$ cat src/rtl/if_id_stage.sv
// ============================================================================
// Module   : if_id_stage
// Brief    : IF/ID pipeline register with load-use hazard detection,
//            branch flush and saturating stall/flush event counters.
// Revision : 1.0 - initial release
// ============================================================================
`default_nettype none

module if_id_stage #(
  parameter logic [31:0] NOP_INSTR = 32'h0000_0000,
  parameter int          CNT_W     = 16
) (
  input  logic             clk,
  input  logic             rst_n,
  input  logic             PCSrc,
  input  logic [31:0]      pc_in,
  input  logic [31:0]      instr_in,
  input  logic             ex_MemRead,
  input  logic [4:0]       ex_rt,
  output logic [31:0]      pc_out,
  output logic [31:0]      instr_out,
  output logic [4:0]       rs,
  output logic [4:0]       rt,
  output logic [4:0]       rd,
  output logic             valid_out,
  output logic             pc_write,
  output logic             bubble,
  output logic [CNT_W-1:0] stall_cnt,
  output logic [CNT_W-1:0] flush_cnt
);

  localparam logic [CNT_W-1:0] CNT_ONE = {{(CNT_W-1){1'b0}}, 1'b1};
  localparam logic [CNT_W-1:0] CNT_MAX = {CNT_W{1'b1}};

  logic [31:0]      pc_q, pc_d;
  logic [31:0]      instr_q, instr_d;
  logic             valid_q, valid_d;
  logic [CNT_W-1:0] stall_q, stall_d;
  logic [CNT_W-1:0] flush_q, flush_d;
  logic             hazard;

  // rt is compared regardless of opcode: conservative, avoids decoding here.
  assign hazard = ex_MemRead & valid_q & (ex_rt != 5'd0) &
                  ((ex_rt == instr_q[25:21]) | (ex_rt == instr_q[20:16]));

  always_comb begin
    pc_d     = pc_q;
    instr_d  = instr_q;
    valid_d  = valid_q;
    stall_d  = stall_q;
    flush_d  = flush_q;
    pc_write = 1'b1;
    bubble   = 1'b0;
    if (PCSrc) begin
      // ID/EX zeroes its own controls on PCSrc, so no bubble is requested.
      pc_d    = pc_in;
      instr_d = NOP_INSTR;
      valid_d = 1'b0;
      if (flush_q != CNT_MAX) flush_d = flush_q + CNT_ONE;
    end else if (hazard) begin
      pc_write = 1'b0;
      bubble   = 1'b1;
      if (stall_q != CNT_MAX) stall_d = stall_q + CNT_ONE;
    end else begin
      pc_d    = pc_in;
      instr_d = instr_in;
      valid_d = 1'b1;
    end
  end

  always_ff @(posedge clk or negedge rst_n) begin
    if (!rst_n) begin
      pc_q    <= 32'h0;
      instr_q <= NOP_INSTR;
      valid_q <= 1'b0;
      stall_q <= '0;
      flush_q <= '0;
    end else begin
      pc_q    <= pc_d;
      instr_q <= instr_d;
      valid_q <= valid_d;
      stall_q <= stall_d;
      flush_q <= flush_d;
    end
  end

  assign pc_out    = pc_q;
  assign instr_out = instr_q;
  assign rs        = instr_q[25:21];
  assign rt        = instr_q[20:16];
  assign rd        = instr_q[15:11];
  assign valid_out = valid_q;
  assign stall_cnt = stall_q;
  assign flush_cnt = flush_q;

endmodule

`default_nettype wire

$ cat config.mk
export PLATFORM = ihp-sg13g2
export DESIGN_NAME = if_id_stage
export DESIGN_NICKNAME = d
export VERILOG_FILES = /design/src/rtl/if_id_stage.sv
export SDC_FILE = /design/constraint.sdc
export NUM_CORES = 1
export LEC_CHECK = 0
export BUFFER_PORTS_ARGS = -buffer_cell sg13g2_buf_1
export CAP_MARGIN = 20
export CORE_ASPECT_RATIO = 1.5
export CORE_UTILIZATION = 50
export CTS_CLUSTER_DIAMETER = 40
export DETAILED_ROUTE_END_ITERATION = 10
export PLACE_DENSITY = 0.82
export RECOVER_POWER = 100
export SLEW_MARGIN = 20
export SYNTH_ARGS = -nofsm -noshare
export SYNTH_HDL_FRONTEND = slang
export SYNTH_SLANG_ARGS = --single-unit
$ cat constraint.sdc
create_clock -name clk -period 1.7 [get_ports clk]
set_input_delay 0.17 -clock clk [delete_from_list [all_inputs] [get_ports clk]]
set_output_delay 0.17 -clock clk [all_outputs]
set_load 0.005 [all_outputs]
Word level (Yosys, flattened, before mapping):

Cells that the tools add are included.

* register bits: 97
* latch bits: 0
* RAM bits: 0
* bits in read-only memories: 0
* output and inout bits: 114
* logic and storage cells: 30
* memories: 0

* add/sub/neg operators: 2
* multipliers: 0
* div/mod/pow operators: 0
* $lt $le $gt $ge: 0
* eq/ne operators: 5
* shifts and indexed selects: 0
* muxes and demuxes: 10
* bitwise operators: 5
* reduce and logical (&&, ||, !) cells: 3

Operators with widths (count)
* $mux W32: 4
* $add A16 B1 Y16 const B: 2
* $ne A16 B16 Y1 const B: 2
* $eq A5 B5 Y1: 2
* $mux W1: 6
* $reduce_bool A5 Y1: 1
* $and A1 B1 Y1: 3
* $reduce_and A3 Y1: 1
* $ne A2 B2 Y1 const B: 1
* $reduce_and A2 Y1: 1
* $not A1 Y1: 1
* $or A1 B1 Y1: 1

Depth between registers and ports, before layout:

Gate-level depths: netlist of run 1.

* depth after elaboration: 5
* gate-level depth with buffers: 8
* gate-level depth less buffers: 5

Worst setup path before layout of run 1:

OpenSTA, ideal clock, no wires.

* path kind: register -> register
* from: register stall_q[1], in the netlist stall_cnt[1]
* to: register stall_q[3], in the netlist stall_cnt[3]
* library setup time: 0.126 ns
* arrival: 1.125 ns
* setup slack: 0.449 ns
* cell stages (with the launch flop): 9
* path buffers: 3
* period minus slack after synthesis: 1.251 ns
* cell sequence: dfrbpq_1 -> and4_2 -> and4_1 -> buf_8 -> and4_1 -> buf_8 -> buf_16 -> nor3_2 -> xor2_1

* word-level cells in the longest chain between the ends: 2
* elaborated cells between the ends (all ways): 3
* classes of those cells: add/sub: 1; eq/ne: 1; reduce/logical: 1

RTL lines
* from (decl): line 38 `logic [CNT_W-1:0] stall_q, stall_d;`
* from (signal assigned): line 82 `stall_q <= stall_d;`
* parallel branches: the longest is 2 deep, another holds $add A16 B1 Y16

Several ways; the timed one is not identified.
A chain may end at the register's enable or synchronous reset.

Final worst setup path of run 1:

* from: register instr_q[24], in the netlist instr_out[24]
* to: output port pc_write

* word-level cells in the longest chain between the ends: 5

RTL lines
* from (decl): line 36 `logic [31:0] instr_q, instr_d;`
* from (signal assigned): line 80 `instr_q <= instr_d;`
* $eq A5 B5 Y1: line 44 `((ex_rt == instr_q[25:21]) | (ex_rt == instr_q[20:16]));`
* $or A1 B1 Y1: line 44
* $and A1 B1 Y1: line 43 `assign hazard = ex_MemRead & valid_q & (ex_rt != 5'd0) &`
* $mux W1: line 60 `end else if (hazard) begin`
* $mux W1: line 54 `if (PCSrc) begin`
* to (decl): line 26 `output logic pc_write,`

Every way passes these cells.

==> results of run 1 <==
power breakdown:
group / switching, uW / total, uW / internal (uW)
registers: 107 / 3380 / 3270
clock network: 681 / 2120 / 1430
logic: 199 / 404 / 205
layout make-up:
cell class / count / area [sq um] / share of cell area (%)
clock buffer: 17 / 749 / 7.33
clock inverter: 15 / 81.6 / 0.798
inverter: 7 / 38.1 / 0.373
multi-input combinational: 217 / 2890 / 28.2
sequential: 97 / 4750 / 46.5
timing repair buffer: 232 / 1720 / 16.8
metrics by stage:
| step | utilization, % | worst slack [ns] | cell area, sq um | std cells |
|---|---|---|---|---|
| 4_1_cts | 65.2 | 0.00707 | 10200 | 579 |
| 3_5_place_dp | 59.9 | 0.174 | 9350 | 547 |
| 5_1_grt | 65.5 | 0.0249 | 10200 | 585 |
| 2_1_floorplan | - | 0.449 | 8100 | 353 |
| 3_3_place_gp | 59.9 | 0.209 | 9350 | 547 |
| 6_report | 65.5 | 0.157 | 10200 | 585 |
cells by family after synthesis:
| logic type | after synthesis |
|---|---|
| compound gates | 11 |
| xor+xnor | 34 |
| buf+inv | 39 |
| flops | 97 |
| mux | 65 |
| simple gates | 107 |
layout by cell type (no fill, tap or decap), drive strengths merged:
cell and count:
buf 249, dfrbpq 97, mux2 65, nor2b 33, xor2 26, inv 22, nor3 19, nand3 13
nor2 9, nand2 8, xnor2 8, a21oi 7, and4 6, nand4 5, nor4 5, and3 3
nand2b 2, a21o 2, a22oi 1, nand3b 1, and2 1, or3 1, or2 1, o21ai 1
cells in the mapped netlist (2+ instances only):
library cell and n:
dfrbpq_1 97, mux2_1 65, nor2b_1 33, xor2_1 26
buf_1 19, nand3_1 13, nor3_2 10, buf_8 9
nor3_1 9, nand2_1 8, nor2_1 8, xnor2_1 8
a21oi_1 7, inv_1 7, nand4_1 5, and4_1 4
nor4_1 4, and3_1 3, a21o_1 2, and4_2 2
buf_2 2, nand2b_1 2
how the worst max path moves through the flow:
stage | from | end | slack, ns | cells after the start
final | instr_out[24] | pc_write | 0.16 | 7
after CTS | instr_out[24] | pc_write | 0.007 | 8
after detailed placement | ex_rt[4] | instr_out[7] | 0.17 | 8
after global placement | ex_rt[4] | instr_out[9] | 0.21 | 8
after floorplan | stall_cnt[1] | stall_cnt[3] | 0.45 | 8
after global routing | instr_out[24] | pc_write | 0.02 | 7
state kept, by name, indices dropped and copies added, names as in the netlist:
| name | count |
|---|---|
| valid_out | 1 |
| instr_out | 32 |
| flush_cnt | 16 |
| pc_out | 32 |
| stall_cnt | 16 |
timing repair:
item                                    in CTS  in global routing
endpoints found under the setup margin       2                  2
hold endpoints to repair                     0                  0
gates resized for setup                      1                  1
pin swaps                                    0                  2
setup buffers                                0                  7
routing by layer:
| layer | up-vias | part of all wire (%) |
|---|---|---|
| Metal1 | 1726 | - |
| Metal2 | 1492 | 63 |
| Metal4 | 0 | 1.9 |
| Metal5 | - | 0 |
| Metal3 | 52 | 35 |
critical path, delay by kind of cell, from the launching register on:
kind            cells  cell delay [ns]
compound gates      1             0.17
xor+xnor            1             0.12
buf+inv             3             0.30
flops               1             0.22
simple gates        2             0.27
==> impl_metrics.py, run 1 <==
metrics = {
    "setup_path": {
        "worstPathRequired_ns": 1.53,
        "crit_path_end_kind": "output port",
        "worstReg2RegEnd": "pc_out[1]",
        "cp-start-kind": "flip-flop",
        "cpMaxStageDelayCell": "dfrbpq_1",
        "crit_type": "flip-flop to output port",
        "path_cells": "xor2_1, nor3_1, a22oi_1, nor2_2, buf_2, inv_1, buf_1",
        "arrival_ns": 1.37,
        "cp_slowest_stage_delay_ns": 0.22,
        "reg2reg_slack_ns": 0.16,
        "reg2reg_depth": 9,
        "r2r-start": "instr_out[24]",
        "crit_fanout": 7,
    },
    "die": {
        "io_pins": 187,
        "rows": 40,
        "die_h_microns": 191,
        "core_area_sq_um": 15600,
        "initial_core_util_pct": 51.9,
        "die_area_sq_um": 26500,
        "nWellTaps": 0,
        "die_x_microns": 139,
    },
    "timing": {
        "fin_skew_ns": 0.00458,
        "setup_tns_ns": 0,
        "tightestPinTransition_ns": 0.315,
        "hold_viol": 0,
        "slew_violations": 0,
        "period_needed_ns": 1.54,
        "relSlewSlack_pct": 87.4,
        "fin_crit_sh_pct": 90.8,
        "drv_fanout": 1,
        "max_freq_mhz": 648,
        "rsz0062_at_grt": "no",
        "hold_ws_ns": 0.0599,
        "setup_viol": 0,
    },
    "run_status": {
        "violations": "fanout limit",
        "status": "finished with violations",
    },
    "min_path": {
        "whs_endpoint": "pc_out[2]",
        "hold_path.class": "input pin to flip-flop",
        "min_from": "pc_in[2]",
        "hold_depth": 2,
    },
    "grt": {
        "antenna_found_initial": 0,
        "grt_util_metal3_pct": 10.8,
        "metal2_usage_pct": 26.5,
        "track_usage_pct": 8.89,
        "grt_util_metal4_pct": 0.352,
        "grt_max_degree": 17,
        "grt_pass1_vias": 3392,
        "grt_first_pass_wirelength_microns": 25500,
        "grt.busiest_layer": "Metal2",
        "globalRouteOverflowTotal": 0,
    },
    "detailed_routing": {
        "wl_metal3_microns": 5950,
        "wire_per_inst_microns": 29.1,
        "metal2_length_microns": 10700,
        "wl_microns": 17000,
        "vias_per_cell": 5.59,
        "ant_nets": 0,
        "wl_metal4_microns": 327,
        "drt_pass1_iterations": 4,
        "num_vias": 3270,
        "drt-initial-drc-count": 201,
        "route.detailed.drc": 0,
    },
    "place": {
        "gp_congestion": 0.572,
        "io_buffers": 186,
        "dp_hpwl_microns": 14100,
    },
    "synth": {
        "synth-xor-area-share_pct": 6.09,
        "synth_ff_type": "dfrbpq_1",
        "ys_ff_latch": 97,
        "synth_cells": 353,
        "yosysTopAreaCell": "dfrbpq_1",
        "synthesis.nets": 426,
        "synth_simple_gate_area_share_pct": 13.6,
        "synth_warnings": 1,
        "ys_seq_area_share_pct": 58.7,
        "netlist_area_sq_um": 8100,
        "synth_compound_area_share_pct": 1.34,
        "yosys.area.top_type_share_pct": 58.7,
        "synth_mux_area_share_pct": 14.6,
        "synthTopCellsByArea": "dfrbpq_1, mux2_1, xor2_1, nor2b_1, buf_8",
        "synth_comb_area_leader": "multiplexers",
        "ys_types": 32,
        "synth.avg_cell_area_sq_um": 22.9,
    },
    "cells_and_area": {
        "num-fill-cells": 746,
        "syn2layout_area_growth_pct": 26.3,
        "nets": 645,
        "drive_gt1_share_pct": 6.15,
        "diodes": 0,
    },
    "clock_network": {
        "cts_root_buffer": "buf_8",
        "clk_latency_ns": 0.30,
        "clockBufferDepth": 2,
        "clock_sinks": 97,
        "clk_pin_slew_ns": 0.03,
        "postCtsHoldBufs": 0,
        "cts_tree": "done",
        "cts_max_level": 4,
        "cts_made_buffers": 17,
    },
    "pwr": {
        "p_leak_uw": 0.407,
        "pwr_density_cell_nw_per_um2": 576,
        "peakVddDrop_mv": 5.71,
        "power_uw": 5900,
    },
    "run": {
        "drv_cap": 0,
    },
}
Power figures use the tool's default switching activity.
==> run 2: changes to the inputs <==
- CELL_PAD_IN_SITES_DETAIL_PLACEMENT: unset -> 1
- CELL_PAD_IN_SITES_GLOBAL_PLACEMENT: unset -> 1
- CORE_UTILIZATION: 50 -> 40
- PLACE_DENSITY: 0.82 -> unset
- PLACE_DENSITY_LB_ADDON: unset -> 0.1
==> run 2 against run 1 <==
The flow still finishes with violations (fanout limit). Final area fell by 1.1%. Total power rose by 0.32%. Sequential share of layout area rose by 0.51 points. Clock power barely moved. Clock-buffer cell count did not move. Register-to-register slack improved by 0.09 ns. Wire length rose by 7.6%. Critical path type unchanged. Critical endpoint unchanged. Largest power group unchanged. Highest routed layer unchanged.
==> impl_metrics.py, run 2 (synthesis gave the netlist of run 1 again) <==
metrics = {
    "detailed_routing": {
        "drt_pass1_iterations": 4,
        "wl_microns": 18300,
        "route.detailed.drc": 0,
        "num_vias": 3198,
        "ant_nets": 0,
        "vias_per_cell": 5.48,
        "drt-initial-drc-count": 183,
        "wire_per_inst_microns": 31.3,
    },
    "cells_and_area": {
        "drive_gt1_share_pct": 3.94,
        "final_cell_mix": "buf_1, dfrbpq_1, mux2_1",
        "final_common_cell": "buf_1",
        "syn2layout_area_growth_pct": 24.9,
        "diodes": 0,
        "nets": 644,
        "final_area_sq_um": 10100,
    },
    "setup_path": {
        "worstReg2RegEnd": "stall_cnt[1]",
        "worstPathRequired_ns": 1.53,
        "crit_path_end_kind": "output port",
        "cp-start-kind": "flip-flop",
        "arrival_ns": 1.31,
        "reg2reg_depth": 6,
        "crit_type": "flip-flop to output port",
        "r2r-start": "stall_cnt[1]",
        "reg2reg_slack_ns": 0.25,
        "crit_fanout": 7,
    },
    "pwr": {
        "intPower_uw": 4910,
        "power_frac_seq_pct": 57.0,
        "switching_share_pct": 17.0,
        "p_leak_uw": 0.603,
        "pwr_density_cell_nw_per_um2": 585,
        "peakVddDrop_mv": 6.98,
        "power_uw": 5910,
        "power_frac_comb_pct": 6.9,
        "p_sw_uw": 1000,
        "p_clk_share_pct": 36.1,
    },
    "min_path": {
        "hold_path.class": "input pin to flip-flop",
        "min_from": "pc_in[2]",
        "hold_depth": 2,
        "whs_endpoint": "pc_out[2]",
    },
    "grt": {
        "grt.busiest_layer": "Metal2",
        "globalRouteOverflowTotal": 0,
        "grt_pass1_vias": 3619,
        "grt_util_metal4_pct": 0,
        "grt_first_pass_wirelength_microns": 27500,
        "antenna_found_initial": 0,
        "metal2_usage_pct": 21.1,
        "track_usage_pct": 7.91,
        "grt_util_metal3_pct": 11.3,
        "grt_max_degree": 17,
    },
    "clock_network": {
        "clockBufferDepth": 2,
        "clk_pin_slew_ns": 0.03,
        "cts_tree": "done",
        "cts_setup_buffers": 0,
        "cts_max_level": 4,
        "cts_made_buffers": 17,
        "clk_latency_ns": 0.29,
        "clock_sinks": 97,
        "cts_root_buffer": "buf_8",
    },
    "place": {
        "dp_hpwl_microns": 15400,
        "io_buffers": 186,
        "placed_area_sq_um": 9380,
        "gp_congestion": 0.540,
    },
    "timing": {
        "max_freq_mhz": 677,
        "setup_viol": 0,
        "drv_fanout": 1,
        "tightestPinTransition_ns": 0.381,
        "period_needed_ns": 1.48,
        "fin_crit_sh_pct": 86.9,
        "rsz0062_at_grt": "no",
        "hold_viol": 0,
        "fin_skew_ns": 0.00501,
        "setup_tns_ns": 0,
        "slew_violations": 0,
        "relSlewSlack_pct": 84.8,
    },
    "run_status": {
        "status": "finished with violations",
        "violations": "fanout limit",
    },
    "die": {
        "core_area_sq_um": 19700,
        "die_h_microns": 209,
        "nWellTaps": 0,
        "io_pins": 187,
        "die_area_sq_um": 31600,
        "die_x_microns": 151,
        "rows": 45,
        "initial_core_util_pct": 41.2,
    },
    "run": {
        "drv_cap": 0,
    },
}
## run 2: per-layer routing
layer | up-vias | share of wire (%) | wire length, microns
Metal2 | 1436 | 58 | 10700
Metal1 | 1737 | - | -
Metal3 | 25 | 40 | 7390
Metal4 | 0 | 1.1 | 209
Metal5 | - | 0 | 0
## run 2: through the flow
stage,hold WS [ns],std cells,worst slack (ns),util [%]
2_1_floorplan,0.267,353,0.449,-
3_3_place_gp,0.280,552,0.249,47.7
3_5_place_dp,0.288,552,0.227,47.7
4_1_cts,0.0338,584,0.0926,51.9
5_1_grt,0.0288,584,0.0531,51.4
6_report,0.0640,584,0.222,51.4
## run 2: worst max path at each step
| stage | end | startpoint | depth (start not counted) | slack [ns] |
|---|---|---|---|---|
| after floorplan | stall_cnt[3] | stall_cnt[1] | 8 | 0.45 |
| after detailed placement | stall_cnt[14] | ex_rt[4] | 8 | 0.23 |
| after CTS | pc_write | instr_out[24] | 8 | 0.09 |
| after global placement | stall_cnt[14] | ex_rt[3] | 8 | 0.25 |
| after global routing | pc_write | instr_out[24] | 8 | 0.05 |
| final | pc_write | instr_out[25] | 8 | 0.22 |
## run 2: layout make-up
class | instances | area [sq um]
clock buffer | 17 | 749
clock inverter | 15 | 81.6
fill | 1304 | 9560
inverter | 7 | 38.1
multi-input combinational | 217 | 2810
sequential | 97 | 4750
timing repair buffer | 231 | 1690
## run 2: critical path, cell delays in order, from the launching register on
cell,delay [ns]
dfrbpq_1,0.20
xor2_1,0.11
nor3_1,0.12
a22oi_1,0.13
nor2_2,0.10
buf_4,0.13
buf_2,0.11
inv_1,0.04
buf_1,0.07
## run 2: repair_timing
action | CTS | global route
setup endpoints to repair | 0 | 1
resized for setup | 0 | 1
hold buffers | 0 | 0
## run 2: power by group through the flow
stage / Sequential [uW] / Clock, uW / Combinational (uW)
finish: 3370 / 2140 / 407
global route: 3390 / 2260 / 458
CTS: 3380 / 2180 / 423
detailed placement: 3400 / 0 / 426
global placement: 3400 / 0 / 410
floorplan: 3380 / 0 / 185
==> run 3: changes to the inputs <==
- ABC_AREA: unset -> 1
- CORE_UTILIZATION: 40 -> 39
==> run 3 against run 2 <==
The run still ends with fanout limit unresolved. Synthesized area up 0.90%. Sequential share of layout area down 2.4 points. First-iteration DRC count down 10%. Sequential cell count unchanged. Wire length up 9.4%. Die area up 2.8%. Total power down 1.5%. Critical path type is now flip-flop to flip-flop. Largest cell class unchanged.
==> impl_metrics.py, run 3 <==
metrics = {
    "timing": {
        "hold_viol": 0,
        "setup_tns_ns": 0,
        "period_needed_ns": 1.61,
        "slew_violations": 0,
        "relSlewSlack_pct": 90.5,
        "drv_fanout": 1,
        "fin_crit_sh_pct": 94.7,
        "fin_skew_ns": 0.00576,
        "max_freq_mhz": 621,
        "setup_slack_ns": 0.0893,
        "tightestPinTransition_ns": 0.237,
        "setup_viol": 0,
        "rsz0062_at_grt": "yes",
    },
    "pwr": {
        "intPower_uw": 4840,
        "p_clk_share_pct": 36.8,
        "power_frac_seq_pct": 56.5,
        "power_frac_comb_pct": 6.7,
        "switching_share_pct": 17.0,
        "peakVddDrop_mv": 5.43,
        "pwr_density_cell_nw_per_um2": 545,
        "p_leak_uw": 0.600,
        "p_sw_uw": 990,
        "power_uw": 5830,
    },
    "synth": {
        "synth.avg_cell_area_sq_um": 17.8,
        "ys_seq_area_share_pct": 58.1,
        "synthesis.nets": 533,
        "synth_commonest_cells": "dfrbpq_1, nand2_1, inv_1",
        "synth_mux_area_share_pct": 7.10,
        "ys_types": 22,
        "synth_comb_area_leader": "simple AND/OR/NAND/NOR gates",
        "synth-xor-area-share_pct": 3.73,
        "ys_ff_latch": 97,
        "yosysTopAreaCell": "dfrbpq_1",
        "synth.most_common_cell": "dfrbpq_1",
        "synth_simple_gate_area_share_pct": 18.1,
        "yosys.area.top_type_share_pct": 58.1,
        "synth_ff_type": "dfrbpq_1",
        "synth_compound_area_share_pct": 5.51,
        "synth_cells": 460,
        "synthTopCellsByArea": "dfrbpq_1, mux2_1, nand2_1, o21ai_1, nand3_1",
        "netlist_area_sq_um": 8170,
        "synth_warnings": 1,
    },
    "grt": {
        "grt_first_pass_wirelength_microns": 30200,
        "globalRouteOverflowTotal": 0,
        "grt_max_degree": 17,
        "grt_pass1_vias": 4203,
        "antenna_found_initial": 0,
        "track_usage_pct": 8.33,
    },
    "setup_path": {
        "worst-path-buf-inv": 3,
        "crit_type": "flip-flop to flip-flop",
        "cp-start-kind": "flip-flop",
        "crit_fanout": 5,
        "crit_path_end_kind": "flip-flop",
        "cp_slowest_stage_delay_ns": 0.21,
        "critical_path.top_delay_family": "simple AND/OR/NAND/NOR gates",
        "crit_top_cell": "nor2_1",
        "arrival_ns": 1.79,
        "cpMaxStageDelayCell": "dfrbpq_2",
        "path_cells": "nand2_2, nor3_2, nand4_1, nor3_2, nand4_1, nor2b_1, buf_1, buf_1, inv_1, nor2_1, nand2_2, nor2_1, nor2_1",
        "worstPathRequired_ns": 1.88,
    },
    "run_status": {
        "status": "finished with violations",
        "violations": "fanout limit",
    },
    "cells_and_area": {
        "final_common_cell": "buf_1",
        "final_cell_mix": "buf_1, dfrbpq_1, nand2_1",
        "num-fill-cells": 1415,
        "nets": 780,
        "drive_gt1_share_pct": 9.44,
        "diodes": 0,
        "syn2layout_area_growth_pct": 30.9,
        "instances_no_fill": 720,
        "regArea_sq_um": 4760,
        "multi_input_comb_area_sq_um": 2830,
    },
    "clock_network": {
        "clk_latency_ns": 0.30,
        "cts_made_buffers": 17,
        "cts_max_level": 4,
        "cts_root_buffer": "buf_8",
        "postCtsHoldBufs": 0,
        "clockBufferDepth": 2,
        "cts_tree": "done",
        "clock_sinks": 97,
        "clk_pin_slew_ns": 0.03,
    },
    "detailed_routing": {
        "wl_microns": 20000,
        "route.detailed.drc": 0,
        "wire_per_inst_microns": 27.8,
        "vias_per_cell": 5.33,
        "drt_pass1_iterations": 4,
        "drt-initial-drc-count": 164,
        "ant_nets": 0,
        "num_vias": 3835,
    },
    "die": {
        "die_x_microns": 153,
        "nWellTaps": 0,
        "rows": 46,
        "initial_core_util_pct": 40.0,
        "die_area_sq_um": 32500,
        "io_pins": 187,
        "die_h_microns": 212,
        "core_area_sq_um": 20400,
    },
    "place": {
        "dp_hpwl_microns": 16100,
        "io_buffers": 186,
        "gp_congestion": 0.535,
        "pre_cts_slack_ns": -0.0215,
        "dp.cells": 671,
    },
    "min_path": {
        "hold_path.class": "input pin to flip-flop",
    },
    "run": {
        "drv_cap": 0,
    },
}
[run 3: cell count changes in the layout (fill, tap and decap cells not counted), moves of 7 or more]
cell / before / now
xor2_1: 26 / 8
buf_2: 1 / 8
nor2b_1: 33 / 10
nor3_1: 17 / 1
nand2_1: 8 / 78
nand2_2: 0 / 25
nand3_1: 13 / 36
o21ai_1: 1 / 38
buf_1: 229 / 250
inv_1: 22 / 71
mux2_1: 65 / 32
[run 3: cells by family after synthesis]
kind of cell,after synthesis
AO/OA/AOI/OAI,48
XOR/XNOR,21
buffers and inverters,91
flip-flops,97
multiplexers,32
AND/OR/NAND/NOR,171
[run 3: worst paths after layout]
path | startpoint | to | slack [ns] | cells after the start
max | flush_cnt[0] | flush_cnt[14] | 0.09 | 13
min | instr_in[15] | instr_out[15] | 0.04 | 3
max reg2reg | flush_cnt[0] | flush_cnt[14] | 0.09 | 13
min reg2reg | stall_cnt[3] | stall_cnt[3] | 0.29 | 2
max in group asynchronous | rst_n | instr_out[10] | 0.97 | 3
min in group asynchronous | rst_n | stall_cnt[4] | 0.19 | 1
[run 3: layer usage]
layer	vias to the layer above	share of wire, %	routed length, microns	track usage (%)
Metal2	1749	56	11300	21.8
Metal4	0	0.68	137	0
Metal5	-	0	0	0
Metal1	2062	-	-	-
Metal3	24	43	8600	12.7
[run 3: timing repair]
item,in CTS,in global routing
resized for setup,2,19
endpoints found under the setup margin,7,32
pin swaps,1,8
setup buffers,1,16
hold endpoints to repair,0,0
[run 3: power by group through the flow]
stage | registers (uW) | clock network [uW] | logic, uW
2_1_floorplan | 3310 | 0 | 168
3_3_place_gp | 3310 | 0 | 383
3_5_place_dp | 3310 | 0 | 392
4_1_cts | 3290 | 2190 | 397
5_1_grt | 3300 | 2270 | 443
6_report | 3290 | 2150 | 391
[run 3: layout make-up]
cell class,instances,area share (%)
clock buffer,17,7.01
clock inverter,15,0.763
sequential,97,44.5
inverter,56,2.85
timing repair buffer,263,18.4
multi-input combinational,272,26.4
[run 3: metrics by stage]
step,hold slack (ns),util [%],cell area (sq um)
after detailed placement,0.288,47.3,9670
after global routing,0.00496,52.3,10700
after CTS,0.0173,51.4,10500
after global placement,0.287,47.3,9670
final,0.0372,52.3,10700
after floorplan,0.267,-,8170
[run 3: tightest hold or removal path, cell delays in order]
cell and delay, ns:
buf_1 0.05, nand2_1 0.04, o21ai_1 0.04
